<file path="config.mk">
export PLATFORM = ihp-sg13g2
export DESIGN_NAME = cpu_datapath_flat
export DESIGN_NICKNAME = d
export VERILOG_FILES = /design/src/rtl/cpu_datapath_if.sv /design/src/rtl/cpu_datapath.sv /design/src/flat_wrapper.sv
export SDC_FILE = /design/constraint.sdc
export NUM_CORES = 1
export LEC_CHECK = 0
export BUFFER_PORTS_ARGS = -buffer_cell sg13g2_buf_2
export CAP_MARGIN = 10
export CORE_UTILIZATION = 58
export CTS_CLUSTER_DIAMETER = 80
export DETAILED_ROUTE_END_ITERATION = 8
export GPL_TIMING_DRIVEN = 0
export PLACE_DENSITY = 0.85
export REMOVE_ABC_BUFFERS = 1
export SLEW_MARGIN = 0
export SYNTH_ARGS = -nofsm -noshare
export SYNTH_HDL_FRONTEND = slang
export SYNTH_SLANG_ARGS = --single-unit
</file>
<file path="constraint.sdc">
create_clock -name i_clk -period 2.85 [get_ports i_clk]
set_input_delay 0.1425 -clock i_clk [delete_from_list [all_inputs] [get_ports i_clk]]
set_output_delay 0.1425 -clock i_clk [all_outputs]
set_load 0.02 [all_outputs]
</file>
<file path="src/rtl/cpu_datapath_if.sv">
// Purpose : bundles the sequencer strobes, the memory port and the status/debug
//           outputs of the accumulator-CPU datapath into one port.
// Ports   : slave modport = datapath side, master modport = sequencer/memory side.
interface cpu_datapath_if #(
    parameter int DATA_W = 8,
    parameter int ADDR_W = 8
);
    // Memory word is {opcode[7:0], operand[ADDR_W-1:0]}.
    localparam int MEM_W = 8 + ADDR_W;

    // register load strobes and mux/ALU selects
    logic              i_ld_pc;
    logic              i_ld_mar;
    logic              i_ld_mdr;
    logic              i_ld_ir;
    logic              i_ld_acc;
    logic              i_mux_pc_sel;
    logic              i_mux_acc_sel;
    logic              i_mux_mar_sel;
    logic              i_alu_ctrl;
    // memory port
    logic              i_mem_rw;
    logic [ADDR_W-1:0] o_mem_addr;
    logic [MEM_W-1:0]  o_mem_wdata;
    logic              o_mem_we;
    logic [MEM_W-1:0]  i_mem_rdata;
    logic              i_mem_ready;
    // status back to the sequencer, plus debug views
    logic [7:0]        o_opcode;
    logic              o_acc_zero;
    logic              o_carry;
    logic              o_stall;
    logic [ADDR_W-1:0] o_pc;
    logic [DATA_W-1:0] o_acc;

    modport slave (
        input  i_ld_pc, i_ld_mar, i_ld_mdr, i_ld_ir, i_ld_acc,
        input  i_mux_pc_sel, i_mux_acc_sel, i_mux_mar_sel, i_alu_ctrl,
        input  i_mem_rw, i_mem_rdata, i_mem_ready,
        output o_mem_addr, o_mem_wdata, o_mem_we,
        output o_opcode, o_acc_zero, o_carry, o_stall, o_pc, o_acc
    );

    modport master (
        output i_ld_pc, i_ld_mar, i_ld_mdr, i_ld_ir, i_ld_acc,
        output i_mux_pc_sel, i_mux_acc_sel, i_mux_mar_sel, i_alu_ctrl,
        output i_mem_rw, i_mem_rdata, i_mem_ready,
        input  o_mem_addr, o_mem_wdata, o_mem_we,
        input  o_opcode, o_acc_zero, o_carry, o_stall, o_pc, o_acc
    );
endinterface

</file>
<file path="src/rtl/cpu_datapath.sv">
// Purpose : PC/MAR/MDR/IR/ACC register-transfer datapath with ADD/XOR ALU for the accumulator CPU.
// Latency : register loads visible 1 cycle after the strobe; status/memory outputs combinational from registers.
// Backpressure: MDR loads wait on i_mem_ready (IDLE/WAIT handshake); o_stall tells the sequencer to freeze.
// Ports   : i_clk, i_rst_n (async active-low) plus the cpu_datapath_if slave modport.
module cpu_datapath #(
    parameter int DATA_W = 8,
    parameter int ADDR_W = 8
) (
    input  logic           i_clk,
    input  logic           i_rst_n,
    cpu_datapath_if.slave  bus
);
    localparam int MEM_W = 8 + ADDR_W;

    typedef enum logic {ST_IDLE = 1'b0, ST_WAIT = 1'b1} mdr_st_e;

    mdr_st_e           st_q,    st_d;
    logic [ADDR_W-1:0] pc_q,    pc_d;
    logic [ADDR_W-1:0] mar_q,   mar_d;
    logic [MEM_W-1:0]  mdr_q,   mdr_d;
    logic [MEM_W-1:0]  ir_q,    ir_d;
    logic [DATA_W-1:0] acc_q,   acc_d;
    logic              carry_q, carry_d;

    logic [ADDR_W-1:0] ir_operand;
    logic [DATA_W-1:0] mdr_lo;
    logic [DATA_W:0]   alu_sum;
    logic [DATA_W-1:0] alu_res;
    logic              alu_carry;
    logic              rd_req;
    logic              rd_stall;
    logic              mdr_cap;

    always_comb begin
        ir_operand = ir_q[ADDR_W-1:0];
        mdr_lo     = mdr_q[DATA_W-1:0];
        alu_sum    = {1'b0, acc_q} + {1'b0, mdr_lo};
        alu_res    = bus.i_alu_ctrl ? (acc_q ^ mdr_lo) : alu_sum[DATA_W-1:0];
        alu_carry  = ~bus.i_alu_ctrl & alu_sum[DATA_W];

        // In WAIT the read is already outstanding, so a held i_ld_mdr adds nothing.
        rd_req   = (st_q == ST_WAIT) | bus.i_ld_mdr;
        mdr_cap  = rd_req & bus.i_mem_ready;
        // Stall only while data is still missing; the cycle that brings ready is not a stall.
        rd_stall = rd_req & ~bus.i_mem_ready;

        st_d    = rd_stall ? ST_WAIT : ST_IDLE;
        pc_d    = pc_q;
        mar_d   = mar_q;
        mdr_d   = mdr_q;
        ir_d    = ir_q;
        acc_d   = acc_q;
        carry_d = carry_q;

        // All next values come from pre-edge registers, so simultaneous strobes see old data.
        if (bus.i_ld_pc)
            pc_d = bus.i_mux_pc_sel ? (pc_q + ADDR_W'(1)) : ir_operand;
        if (bus.i_ld_mar)
            mar_d = bus.i_mux_mar_sel ? ir_operand : pc_q;
        if (mdr_cap)
            mdr_d = bus.i_mem_rdata;
        if (bus.i_ld_ir)
            ir_d = mdr_q;
        if (bus.i_ld_acc) begin
            acc_d = bus.i_mux_acc_sel ? alu_res : mdr_lo;
            // Carry tracks ALU loads only; a plain MDR load leaves it alone.
            if (bus.i_mux_acc_sel)
                carry_d = alu_carry;
        end
    end

    always_ff @(posedge i_clk or negedge i_rst_n) begin
        if (!i_rst_n) begin
            st_q    <= ST_IDLE;
            pc_q    <= '0;
            mar_q   <= '0;
            mdr_q   <= '0;
            ir_q    <= '0;
            acc_q   <= '0;
            carry_q <= 1'b0;
        end else begin
            st_q    <= st_d;
            pc_q    <= pc_d;
            mar_q   <= mar_d;
            mdr_q   <= mdr_d;
            ir_q    <= ir_d;
            acc_q   <= acc_d;
            carry_q <= carry_d;
        end
    end

    assign bus.o_mem_addr  = mar_q;
    assign bus.o_mem_wdata = MEM_W'(acc_q);
    // A write is held off only by an outstanding read; a write waiting on ready keeps we high.
    assign bus.o_mem_we    = bus.i_mem_rw & ~rd_stall;
    assign bus.o_stall     = rd_stall | (bus.i_mem_rw & ~bus.i_mem_ready);
    assign bus.o_opcode    = ir_q[MEM_W-1:ADDR_W];
    assign bus.o_acc_zero  = (acc_q == '0);
    assign bus.o_carry     = carry_q;
    assign bus.o_pc        = pc_q;
    assign bus.o_acc       = acc_q;
endmodule

</file>
<file path="src/flat_wrapper.sv">
// flat-port wrapper written by rule: the top's interface ports become plain ports
module cpu_datapath_flat 
#(
    parameter int DATA_W = 8,
    parameter int ADDR_W = 8
)
  (i_clk, i_rst_n, bus_i_ld_pc, bus_i_ld_mar, bus_i_ld_mdr, bus_i_ld_ir, bus_i_ld_acc, bus_i_mux_pc_sel, bus_i_mux_acc_sel, bus_i_mux_mar_sel, bus_i_alu_ctrl, bus_i_mem_rw, bus_i_mem_rdata, bus_i_mem_ready, bus_o_mem_addr, bus_o_mem_wdata, bus_o_mem_we, bus_o_opcode, bus_o_acc_zero, bus_o_carry, bus_o_stall, bus_o_pc, bus_o_acc);
  cpu_datapath_if #(.DATA_W(DATA_W), .ADDR_W(ADDR_W)) bus_i ();
  input  logic i_clk;
  input  logic i_rst_n;
  input wire logic [$bits(bus_i.i_ld_pc)-1:0] bus_i_ld_pc;
  input wire logic [$bits(bus_i.i_ld_mar)-1:0] bus_i_ld_mar;
  input wire logic [$bits(bus_i.i_ld_mdr)-1:0] bus_i_ld_mdr;
  input wire logic [$bits(bus_i.i_ld_ir)-1:0] bus_i_ld_ir;
  input wire logic [$bits(bus_i.i_ld_acc)-1:0] bus_i_ld_acc;
  input wire logic [$bits(bus_i.i_mux_pc_sel)-1:0] bus_i_mux_pc_sel;
  input wire logic [$bits(bus_i.i_mux_acc_sel)-1:0] bus_i_mux_acc_sel;
  input wire logic [$bits(bus_i.i_mux_mar_sel)-1:0] bus_i_mux_mar_sel;
  input wire logic [$bits(bus_i.i_alu_ctrl)-1:0] bus_i_alu_ctrl;
  input wire logic [$bits(bus_i.i_mem_rw)-1:0] bus_i_mem_rw;
  input wire logic [$bits(bus_i.i_mem_rdata)-1:0] bus_i_mem_rdata;
  input wire logic [$bits(bus_i.i_mem_ready)-1:0] bus_i_mem_ready;
  output wire logic [$bits(bus_i.o_mem_addr)-1:0] bus_o_mem_addr;
  output wire logic [$bits(bus_i.o_mem_wdata)-1:0] bus_o_mem_wdata;
  output wire logic [$bits(bus_i.o_mem_we)-1:0] bus_o_mem_we;
  output wire logic [$bits(bus_i.o_opcode)-1:0] bus_o_opcode;
  output wire logic [$bits(bus_i.o_acc_zero)-1:0] bus_o_acc_zero;
  output wire logic [$bits(bus_i.o_carry)-1:0] bus_o_carry;
  output wire logic [$bits(bus_i.o_stall)-1:0] bus_o_stall;
  output wire logic [$bits(bus_i.o_pc)-1:0] bus_o_pc;
  output wire logic [$bits(bus_i.o_acc)-1:0] bus_o_acc;
  assign bus_i.i_ld_pc = bus_i_ld_pc;
  assign bus_i.i_ld_mar = bus_i_ld_mar;
  assign bus_i.i_ld_mdr = bus_i_ld_mdr;
  assign bus_i.i_ld_ir = bus_i_ld_ir;
  assign bus_i.i_ld_acc = bus_i_ld_acc;
  assign bus_i.i_mux_pc_sel = bus_i_mux_pc_sel;
  assign bus_i.i_mux_acc_sel = bus_i_mux_acc_sel;
  assign bus_i.i_mux_mar_sel = bus_i_mux_mar_sel;
  assign bus_i.i_alu_ctrl = bus_i_alu_ctrl;
  assign bus_i.i_mem_rw = bus_i_mem_rw;
  assign bus_i.i_mem_rdata = bus_i_mem_rdata;
  assign bus_i.i_mem_ready = bus_i_mem_ready;
  assign bus_o_mem_addr = bus_i.o_mem_addr;
  assign bus_o_mem_wdata = bus_i.o_mem_wdata;
  assign bus_o_mem_we = bus_i.o_mem_we;
  assign bus_o_opcode = bus_i.o_opcode;
  assign bus_o_acc_zero = bus_i.o_acc_zero;
  assign bus_o_carry = bus_i.o_carry;
  assign bus_o_stall = bus_i.o_stall;
  assign bus_o_pc = bus_i.o_pc;
  assign bus_o_acc = bus_i.o_acc;
  cpu_datapath #(.DATA_W(DATA_W), .ADDR_W(ADDR_W)) u_core (.i_clk(i_clk), .i_rst_n(i_rst_n), .bus(bus_i));
endmodule
</file>
# Word-level counts from Yosys, hierarchy flattened
# Index checks and enable logic that the tools add are counted.
dict set report totals {
  register_bits 58
  inputBits 29
  word_cells 27
}
dict set report op_classes {
  n_addsub 2
  muxes 5
  bitwise 11
  reduce_logical 2
}
# op n
set ops {}
lappend ops {{$mux 8} 4}
lappend ops {{$add 8x8->9} 1}
lappend ops {{$add 8x1->8 const B} 1}
lappend ops {{$logic_not 8->1} 1}
lappend ops {{$xor 8x8->8} 1}
lappend ops {{$and 1x1->1} 5}
lappend ops {{$not 1->1} 3}
lappend ops {{$or 1x1->1} 2}
lappend ops {{$reduce_and 2->1} 1}
lappend ops {{$mux 1} 1}

# Depth between registers and ports, before layout
# Gate-level depths: netlist of the first run.
dict set report depth {
  word_depth 4
  mapped_depth 7
  depth_no_buf 7
}

# Worst setup path before layout of the first run
# OpenSTA, ideal clock, no wires.
dict set report synth_path {
  path_kind {flip-flop to flip-flop}
  start {register u_core.acc_q[0], in the netlist u_core.bus.o_acc[0]}
  end {register u_core.acc_q[6], in the netlist u_core.bus.o_acc[6]}
  setup_ns 0.138
  arrival_ns 1.360
  setup_slack_ns 1.352
  path_stages_with_launch 8
  n_path_buf 0
  synth_period_minus_slack_ns 1.498
  path_cell_list {dfrbpq_1 > a21oi_2 > a221oi_1 > a221oi_1 > a221oi_1 > o21ai_1 > mux2_1 > a221oi_1}
}
dict set report synth_between {
  elab_chain_len 3
}
# item line
set synth_rtl {}
lappend synth_rtl {{from (decl)} cpu_datapath.sv:22} ;# logic [DATA_W-1:0] acc_q, acc_d;
lappend synth_rtl {{from (signal assigned)} cpu_datapath.sv:79} ;# acc_q <= '0;
lappend synth_rtl {{from (signal assigned)} cpu_datapath.sv:87} ;# acc_q <= acc_d;
lappend synth_rtl {{$add 8x8->9} cpu_datapath.sv:37} ;# alu_sum = {1'b0, acc_q} + {1'b0, mdr_lo};
lappend synth_rtl {{$mux 8} cpu_datapath.sv:38} ;# alu_res = bus.i_alu_ctrl ? (acc_q ^ mdr_lo) : alu_sum[DATA_W-1:0];
lappend synth_rtl {{$mux 8} cpu_datapath.sv:65} ;# acc_d = bus.i_mux_acc_sel ? alu_res : mdr_lo;
# No other way between the ends.
# A chain may end at the register's enable or synchronous reset.

# Final worst setup path of the first run
# Same ends and word-level chain as after synthesis.

==> metrics.csv, run 1 <==
stage,metric,value,unit
setup_path,worstPathMaxFanout,7,
cts,cts-root-buf,buf_4,
timing,finalSetupTns,0,ns
routing,ant_nets,0,
yosys,synthCells,332,
routing,remaining_drc_errors,0,
grt,top_usage_layer,Metal2,
floorplan,taps,0,
grt,grt_pass1_wl,17.96,mm
cts,cts_tree,built,
yosys,synth_common_cells,"dfrbpq_1, a21oi_1, mux2_1, buf_1, nor2_1",
setup_path,cpMostUsedCell,a221oi_1,
setup_path,critPathLaunchType,flip-flop,
timing,period_share,0.6097,
timing,setup_viol,0,
power_and_ir_drop,ir_drop,3231,µV
placement,dp_hpwl,8.736,mm
placement,portBuffers,72,
setup_path,arrival,1.91,ns
grt,grt_use_metal4,0.002383,
power_and_ir_drop,p_total,2.721,mW
setup_path,path_cells,a21oi_2 > a221oi_1 > a221oi_1 > a221oi_1 > o21ai_1 > mux2_1 > a221oi_1,
layout,final_layout_size_suffix_gt1_frac,0.2072,
setup_path,crit_type,flip-flop to flip-flop,
outcome,status,finished with violations,
placement,gp_congestion,0.5382,
yosys,synth_top_area_frac,0.5065,
power_and_ir_drop,leakagePower,203.1,nW
timing,rsz0062_at_grt,no,
floorplan,row_count,25,
grt,grt_pass1_vias,2668,
layout,final_cells,444,
setup_path,crit_family,compound AO/OA/AOI/OAI gates,
setup_path,endpoint_kind,flip-flop,
cts,htreeDepth,4,
timing,slew_violations,0,
timing,setup_ws,1.112,ns
layout,area_delta_synth_final,23.61,%
timing,clock.fmax,575.5,MHz
floorplan,design.die.area,17780,µm²
timing,min_period,1.738,ns
yosys,yosys_most_used_dff,dfrbpq_1,
cts,cts.sinks,58,
floorplan,initial_core_util,0.6063,
routing,routed_wirelength,11.70,mm
routing,num_vias,2705,
routing,dr.pass1.iters,4,
floorplan,io-pin-count,81,
timing,skew,0.004426,ns
yosys,ys_warn_count,1,
grt,grt_use_metal2,0.2466,
floorplan,dieWidth,133.4,µm
layout,finish.instance_area,6935,µm²
yosys,yosysSeqAreaShare,0.5065,
cts,cts_max_path_buffers,2,
timing,drv_fanout,1,
setup_path,path_buf_inv,0,
grt,antenna_found_initial,0,
routing,routedWlPerCell,26.34,µm
timing,maxSlewHeadroom,0.8507,
floorplan,die_h,133.4,µm
cts,clk_latency,0.33,ns
grt,gr-usage-metal3,0.1363,
layout,final_nets,469,
routing,drtIter0Drc,187,
yosys,ys_ff_latch,58,
yosys,yosysMostFrequentCell,dfrbpq_1,
placement,pre_cts_slack,1.141,ns
min_path,min_path_type,primary input to flip-flop,
timing,worst_pin_slew,0.3743,ns
grt,grt_overflow,0,
timing,hold_viol,0,
placement,place_area,6216,µm²
yosys,synthesis.area,5610,µm²
layout,antenna_cells,0,
grt,grt_max_degree,17,
setup_path,cp_slowest_stage_delay,0.37,ns
yosys,synth_area_leaders,"dfrbpq_1, mux2_1, a21oi_1",
outcome,violations,max-fanout violations,
placement,dp.cells,403,
yosys,synth.distinct_cells,27,
yosys,syn_area_per_cell,16.90,µm²
cts,cts_buffers,17,
setup_path,cp.required,3.03,ns
floorplan,coreArea,9253,µm²
power_and_ir_drop,p_per_area,392.4,nW/µm²
flow_run,maxCapViolCount,0,
setup_path,cp_slowest_cell,a221oi_1,
grt,gr-usage-all-layers,0.09286,
yosys,synth_area_leader_cell,dfrbpq_1,
cts,clkTransAtPathRegs,0.03,ns
routing,vias_per_cell,6.092,
final timing paths:
kind / startpoint / to / slack, ns / cells after the start
worst min register to register: u_core.bus.o_mem_addr[1]$_DFFE_PN0P_ / u_core.bus.o_mem_addr[1]$_DFFE_PN0P_ / 0.30 / 2
max in group asynchronous: i_rst_n / u_core.ir_q[9]$_DFFE_PN0P_ / 2.16 / 4
worst max-delay path: u_core.bus.o_acc[0]$_DFFE_PN0P_ / u_core.bus.o_acc[6]$_DFFE_PN0P_ / 1.11 / 7
min in group asynchronous: i_rst_n / u_core.bus.o_acc[4]$_DFFE_PN0P_ / 0.24 / 2
worst min-delay path: bus_i_ld_ir / u_core.ir_q[0]$_DFFE_PN0P_ / 0.02 / 3
worst max register to register: u_core.bus.o_acc[0]$_DFFE_PN0P_ / u_core.bus.o_acc[6]$_DFFE_PN0P_ / 1.11 / 7
final cells by class:
type	instances	area [µm²]
Clock buffer	17	391.9
Fill cell	382	2319
Sequential cell	58	2841
Tie cell	8	58.06
Timing Repair Buffer	119	1158
Multi-Input combinational cell	222	2377
Clock inverter	6	32.66
Inverter	14	76.20
logic make-up (layout without fill, tap and decap cells):
family,after synthesis,count (layout),synth area share
buffers and inverters,51,156,0.06857
flip-flops,58,58,0.5065
AND/OR/NAND/NOR,104,104,0.1585
multiplexers,39,39,0.1265
AO/OA/AOI/OAI,79,79,0.1387
other,1,8,0.001294
placed cells by master (no fill, tap or decap), drive strengths merged:
cell type and count:
nand3b 3, or4 2, inv 20, nand2b 12
and2 7, nor2 30, tielo 8, dlygate4sd3 18
nor4 2, o21ai 26, nand3 7, mux2 39
a221oi 8, or2 4, nand4 1, and4 1
nor2b 10, and3 1, a21oi 41, nor3 4
nand2 20, a22oi 4, buf 118, dfrbpq 58
through the flow:
step,hold WS (ns),util
floorplan,0.2069,-
global placement,0.2826,0.6490
detailed placement,0.2859,0.6718
CTS,0.0003451,0.7441
global route,0.003860,0.7494
finish,0.02210,0.7494
registers in the layout, summed over array words and instances (netlist names):
name                   count
u_core.bus.o_carry         1
u_core.st_q                1
u_core.bus.o_pc            8
u_core.ir_q               16
u_core.bus.o_acc           8
u_core.mdr_q              16
u_core.bus.o_mem_addr      8
report_power, final:
group | switching (mW) | total (mW) | internal [mW]
Combinational | 0.341 | 0.629 | 0.288
Clock | 0.238 | 0.666 | 0.428
Sequential | 0.118 | 1.43 | 1.31
Total | 0.698 | 2.72 | 2.02
layer usage:
| metal | routed length [µm] | share of wire |
|---|---|---|
| Metal4 | 536 | 0.046 |
| Metal2 | 6269 | 0.54 |
| Metal5 | 0 | 0 |
| Metal3 | 4889 | 0.42 |
what timing repair did:
action                                 CTS  global route
endpoints found under the hold margin   16             3
hold buffers                            15             3
gates resized for setup                  0             0
setup buffers                            0             0
worst min-delay path, cell delays in order:
cell and delay [ns]:
buf_2 0.07, nand2_1 0.05, o21ai_1 0.05
No activity file was read; power rests on OpenSTA's default activity.
==> run 2: changes to the inputs <==
Settings changed: CORE_UTILIZATION 58 to 49, PLACE_DENSITY 0.85 to 0.76.
Clock period 2.85 ns to 1.5 ns, I/O delays scaled along.
==> metrics.csv, run 2 (same netlist as run 1, synthesis figures left out) <==
stage,metric,value,unit
outcome,status,finished with violations,
outcome,violations,max-fanout violations,
routing,routedWlPerCell,25.19,µm
setup_path,worstPathMaxFanout,5,
cts,cts-root-buf,buf_4,
layout,top_regs,"u_core.ir_q: 16 flops, u_core.mdr_q: 16 flops",
placement,pre_cts_slack,-0.2146,ns
placement,dp_hpwl,8.743,mm
setup_path,cp.required,1.69,ns
timing,setup_viol,0,
timing,setup_ws,0.01742,ns
cts,cts_max_path_buffers,2,
timing,rsz0062_at_grt,yes,
floorplan,taps,0,
cts,cts_tree,built,
floorplan,design.die.area,20160,µm²
timing,worst_hold_slack,0.02494,ns
cts,clkTransAtPathRegs,0.03,ns
timing,slew_violations,0,
cts,htreeDepth,4,
routing,dr.pass1.iters,4,
routing,topRoutingLayerUsed,Metal4,
grt,grt_pass1_wl,18.27,mm
routing,ant_nets,0,
floorplan,die_h,142,µm
routing,wl_metal2,6.401,mm
floorplan,initial_core_util,0.5158,
timing,period_share,0.9884,
grt,grt_pass1_vias,2762,
timing,hold_viol,0,
floorplan,coreArea,10880,µm²
cts,cts_buffers,17,
timing,skew,0.004227,ns
layout,fillers,521,
layout,final_cell_mix,"buf_2, buf_1, dfrbpq_1",
floorplan,io-pin-count,81,
routing,num_vias,2782,
timing,maxSlewHeadroom,0.8891,
grt,gr-usage-all-layers,0.08202,
routing,drtIter0Drc,156,
timing,drv_fanout,1,
setup_path,rr_worst_depth,8,
power_and_ir_drop,p_per_area,736.3,nW/µm²
layout,antenna_cells,0,
floorplan,dieWidth,142,µm
grt,grt_overflow,0,
timing,min_period,1.483,ns
placement,portBuffers,72,
routing,vias_per_cell,5.832,
setup_path,crit_type,flip-flop to flip-flop,
routing,remaining_drc_errors,0,
routing,routed_wirelength,12.02,mm
setup_path,critPathLaunchType,flip-flop,
power_and_ir_drop,leakagePower,282.1,nW
setup_path,arrival,1.67,ns
layout,layout_commonest_cell,buf_2,
timing,clock.fmax,674.5,MHz
cts,cts.sinks,58,
layout,final_layout_size_suffix_gt1_frac,0.2096,
layout,area_delta_synth_final,28.62,%
power_and_ir_drop,ir_drop,8937,µV
floorplan,row_count,27,
timing,worst_pin_slew,0.2780,ns
min_path,min_path_type,primary input to flip-flop,
power_and_ir_drop,p_total,5.313,mW
grt,antenna_found_initial,0,
flow_run,maxCapViolCount,0,
timing,finalSetupTns,0,ns
routing,wl_metal3,5.259,mm
layout,final_nets,502,
cts,clk_latency,0.33,ns
grt,grt_max_degree,17,
routing,wl_metal4,357,µm
min_path,hold_path_depth,4,
placement,gp_congestion,0.5262,
layout,finalCoreUtilization,0.6635,
setup_path,endpoint_kind,flip-flop,
run 2: cell count changes in the layout (fill, tap and decap cells not counted), sizes merged:
cell,previous run,this run
dlygate4sd3,18,21
buf,118,148
run 2: where the power goes:
part	switching, mW	total [mW]	internal [mW]
registers	0.212	2.71	2.49
clock network	0.454	1.27	0.813
logic	0.707	1.34	0.634
run 2: path summary, 6_finish.rpt:
path / endpoint / from / slack (ns)
worst max-delay path: u_core.bus.o_acc[6]$_DFFE_PN0P_ / u_core.mdr_q[0]$_DFFE_PN0P_ / 0.02
worst max register to register: u_core.bus.o_acc[6]$_DFFE_PN0P_ / u_core.mdr_q[0]$_DFFE_PN0P_ / 0.02
max in group asynchronous: u_core.bus.o_mem_addr[2]$_DFFE_PN0P_ / i_rst_n / 0.85
min in group asynchronous: u_core.bus.o_carry$_DFFE_PN0P_ / i_rst_n / 0.28
worst min register to register: u_core.bus.o_mem_addr[1]$_DFFE_PN0P_ / u_core.bus.o_mem_addr[1]$_DFFE_PN0P_ / 0.30
worst min-delay path: u_core.bus.o_acc[1]$_DFFE_PN0P_ / bus_i_mux_acc_sel / 0.02
run 2: layer usage:
metal   GRT usage  up-vias
Metal1          -     1463
Metal2     0.2077     1272
Metal3     0.1281       47
Metal4   0.001384        0
Metal5          0        -
run 2: area by class of cell:
class                   instances  area (µm²)  area share
repair buffers                152        1428      0.1979
tie cells                       8       58.06    0.008046
multi-input cells             222        2377      0.3294
flip-flops and latches         58        2852      0.3953
clock buffers                  17       391.9     0.05431
inverters                      14       76.20     0.01056
clock inverters                 6       32.66    0.004526
run 2: worst max-delay path, stage by stage, from the launching register on:
cell and delay (ns):
dfrbpq_2 0.21, nand3_1 0.11, a221oi_1 0.17, a221oi_1 0.13
buf_2 0.14, a221oi_1 0.18, o21ai_1 0.14, mux2_1 0.15
a221oi_1 0.12
run 2: repair_timing:
item,CTS,global route
endpoints found under the hold margin,22,0
setup buffers,6,25
hold buffers,21,0
endpoints found under the setup margin,4,5
pin swaps,4,9
resized for setup,4,2
run 2: through the flow:
stage	cells	area (µm²)
finish	477	7216
global route	477	7216
CTS	452	7029
detailed placement	402	6209
global placement	374	6006
floorplan	302	5352
==> run 3: changes to the inputs <==
Settings changed: CELL_PAD_IN_SITES_DETAIL_PLACEMENT set to 1, CELL_PAD_IN_SITES_GLOBAL_PLACEMENT set to 1, CORE_UTILIZATION 49 to 30, PLACE_DENSITY 0.76 to 0.6.
==> metrics.csv, run 3 (same netlist as run 1, synthesis figures left out) <==
stage,metric,value,unit
routing,drtIter0Drc,145,
min_path,min_path_type,primary input to flip-flop,
power_and_ir_drop,pwr-share-seq,0.506,
power_and_ir_drop,p_per_area,743.2,nW/µm²
power_and_ir_drop,p_total,5.345,mW
timing,hold_viol,0,
cts,clk_latency,0.33,ns
cts,cts_max_path_buffers,2,
layout,final_cell_mix,"buf_2, dfrbpq_1, buf_1",
cts,cts.sinks,58,
power_and_ir_drop,internal-power,3.939,mW
power_and_ir_drop,p_sw_frac,0.2629,
power_and_ir_drop,p_clk_frac,0.242,
timing,setup_viol,0,
grt,grt_pass1_vias,2977,
floorplan,initial_core_util,0.3111,
setup_path,arrival,1.68,ns
timing,worst_pin_slew,0.3124,ns
setup_path,crit_type,flip-flop to flip-flop,
flow_run,maxCapViolCount,0,
layout,final_cells,470,
timing,skew,0.004366,ns
layout,area_delta_synth_final,28.20,%
layout,layout_commonest_cell,buf_2,
cts,htreeDepth,4,
outcome,violations,max-fanout violations,
timing,period_share,0.9808,
layout,finalCoreUtilization,0.3988,
grt,gr-usage-all-layers,0.06570,
outcome,status,finished with violations,
cts,cts_tree,built,
layout,final_nets,495,
timing,maxSlewHeadroom,0.8754,
timing,slew_violations,0,
placement,portBuffers,72,
routing,ant_nets,0,
floorplan,dieWidth,171.8,µm
grt,grt_max_degree,17,
floorplan,taps,0,
power_and_ir_drop,p_comb_frac,0.253,
placement,dp_hpwl,10.12,mm
grt,grt_pass1_wl,21.30,mm
cts,clkTransAtPathRegs,0.03,ns
setup_path,cp.required,1.71,ns
grt,antenna_found_initial,0,
floorplan,coreArea,18040,µm²
timing,drv_fanout,1,
layout,final_layout_size_suffix_gt1_frac,0.2191,
layout,fillers,1266,
routing,num_vias,2772,
timing,min_period,1.471,ns
layout,antenna_cells,0,
floorplan,io-pin-count,81,
cts,cts_buffers,17,
routing,routedWlPerCell,29.44,µm
power_and_ir_drop,ir_drop,4834,µV
timing,clock.fmax,679.7,MHz
timing,finalSetupTns,0,ns
placement,gp_congestion,0.5196,
floorplan,design.die.area,29500,µm²
setup_path,endpoint_kind,flip-flop,
grt,grt_overflow,0,
routing,routed_wirelength,13.84,mm
floorplan,die_h,171.8,µm
layout,top_regs,"u_core.ir_q: 16 flops, u_core.mdr_q: 16 flops",
power_and_ir_drop,switchingPower,1.405,mW
routing,dr.pass1.iters,4,
placement,dp.cells,403,
setup_path,worstPathMaxFanout,8,
routing,remaining_drc_errors,0,
setup_path,critPathLaunchType,flip-flop,
cts,cts-root-buf,buf_4,
floorplan,row_count,35,
routing,vias_per_cell,5.898,
timing,rsz0062_at_grt,yes,
power_and_ir_drop,leakagePower,684.0,nW
run 3: cell types whose count changed in the layout (fill, tap and decap cells not counted):
cell and change:
nor2_2 +1, dlygate4sd3_1 +2, nand2_2 +1, buf_2 +1
nand2_1 -1, buf_1 -10, nor2_1 -1
run 3: worst max-delay path: stages (launching register included):
cell and delay [ns]:
dfrbpq_2 0.22, a21oi_1 0.09, a221oi_1 0.10, a221oi_1 0.17, buf_2 0.13, buf_1 0.08, a21oi_2 0.09, a221oi_1 0.15
buf_2 0.12, mux2_2 0.18, nand4_1 0.04
run 3: cell type report:
cell class,count,area (µm²),share of cell area
Sequential cell,58,2852,0.3966
Multi-Input combinational cell,222,2384,0.3315
Timing Repair Buffer,145,1397,0.1942
Clock buffer,17,391.9,0.05449
Inverter,14,76.20,0.01060
Tie cell,8,58.06,0.008073
Clock inverter,6,32.66,0.004541
run 3: layer usage:
metal,routed length [µm],global-route usage,vias to the layer above
Metal2,7643,0.1696,1266
Metal4,391,0.002770,2
Metal1,-,-,1442
Metal3,5802,0.09836,62
Metal5,0,0,-
run 3: stage by stage:
step / instance area, µm² / setup slack (ns) / hold slack, ns
floorplan: 5352 / -0.05316 / 0.1394
detailed placement: 6216 / -0.2368 / 0.2335
finish: 7192 / 0.02877 / 0.06645
global route: 7192 / -0.1253 / 0.05562
global placement: 6006 / -0.2540 / 0.2173
CTS: 7136 / 0.01016 / 0.05069
run 3: power by group through the flow:
stage	sequential [mW]	combinational [mW]	clock [mW]
finish	2.70	1.35	1.29
global placement	2.75	1.11	0
global route	2.76	1.48	1.40
floorplan	2.85	0.545	0
CTS	2.73	1.30	1.32
detailed placement	2.75	1.17	0
run 3: final timing paths:
path / from / endpoint / slack [ns] / cells past startpoint
max: u_core.mdr_q[1]$_DFFE_PN0P_ / u_core.bus.o_acc[7]$_DFFE_PN0P_ / 0.03 / 10
min: bus_i_mux_acc_sel / u_core.bus.o_acc[1]$_DFFE_PN0P_ / 0.07 / 4
max reg2reg: u_core.mdr_q[1]$_DFFE_PN0P_ / u_core.bus.o_acc[7]$_DFFE_PN0P_ / 0.03 / 10
min reg2reg: u_core.bus.o_mem_addr[3]$_DFFE_PN0P_ / u_core.bus.o_mem_addr[3]$_DFFE_PN0P_ / 0.30 / 2
max in group asynchronous: i_rst_n / u_core.ir_q[14]$_DFFE_PN0P_ / 1.03 / 3
min in group asynchronous: i_rst_n / u_core.mdr_q[0]$_DFFE_PN0P_ / 0.16 / 2
run 3: what timing repair did:
item	in CTS	in global routing
hold buffers	23	0
hold endpoints to repair	23	0
setup buffers	15	10
setup endpoints to repair	4	4
gates resized for setup	5	4
pin swaps	5	8
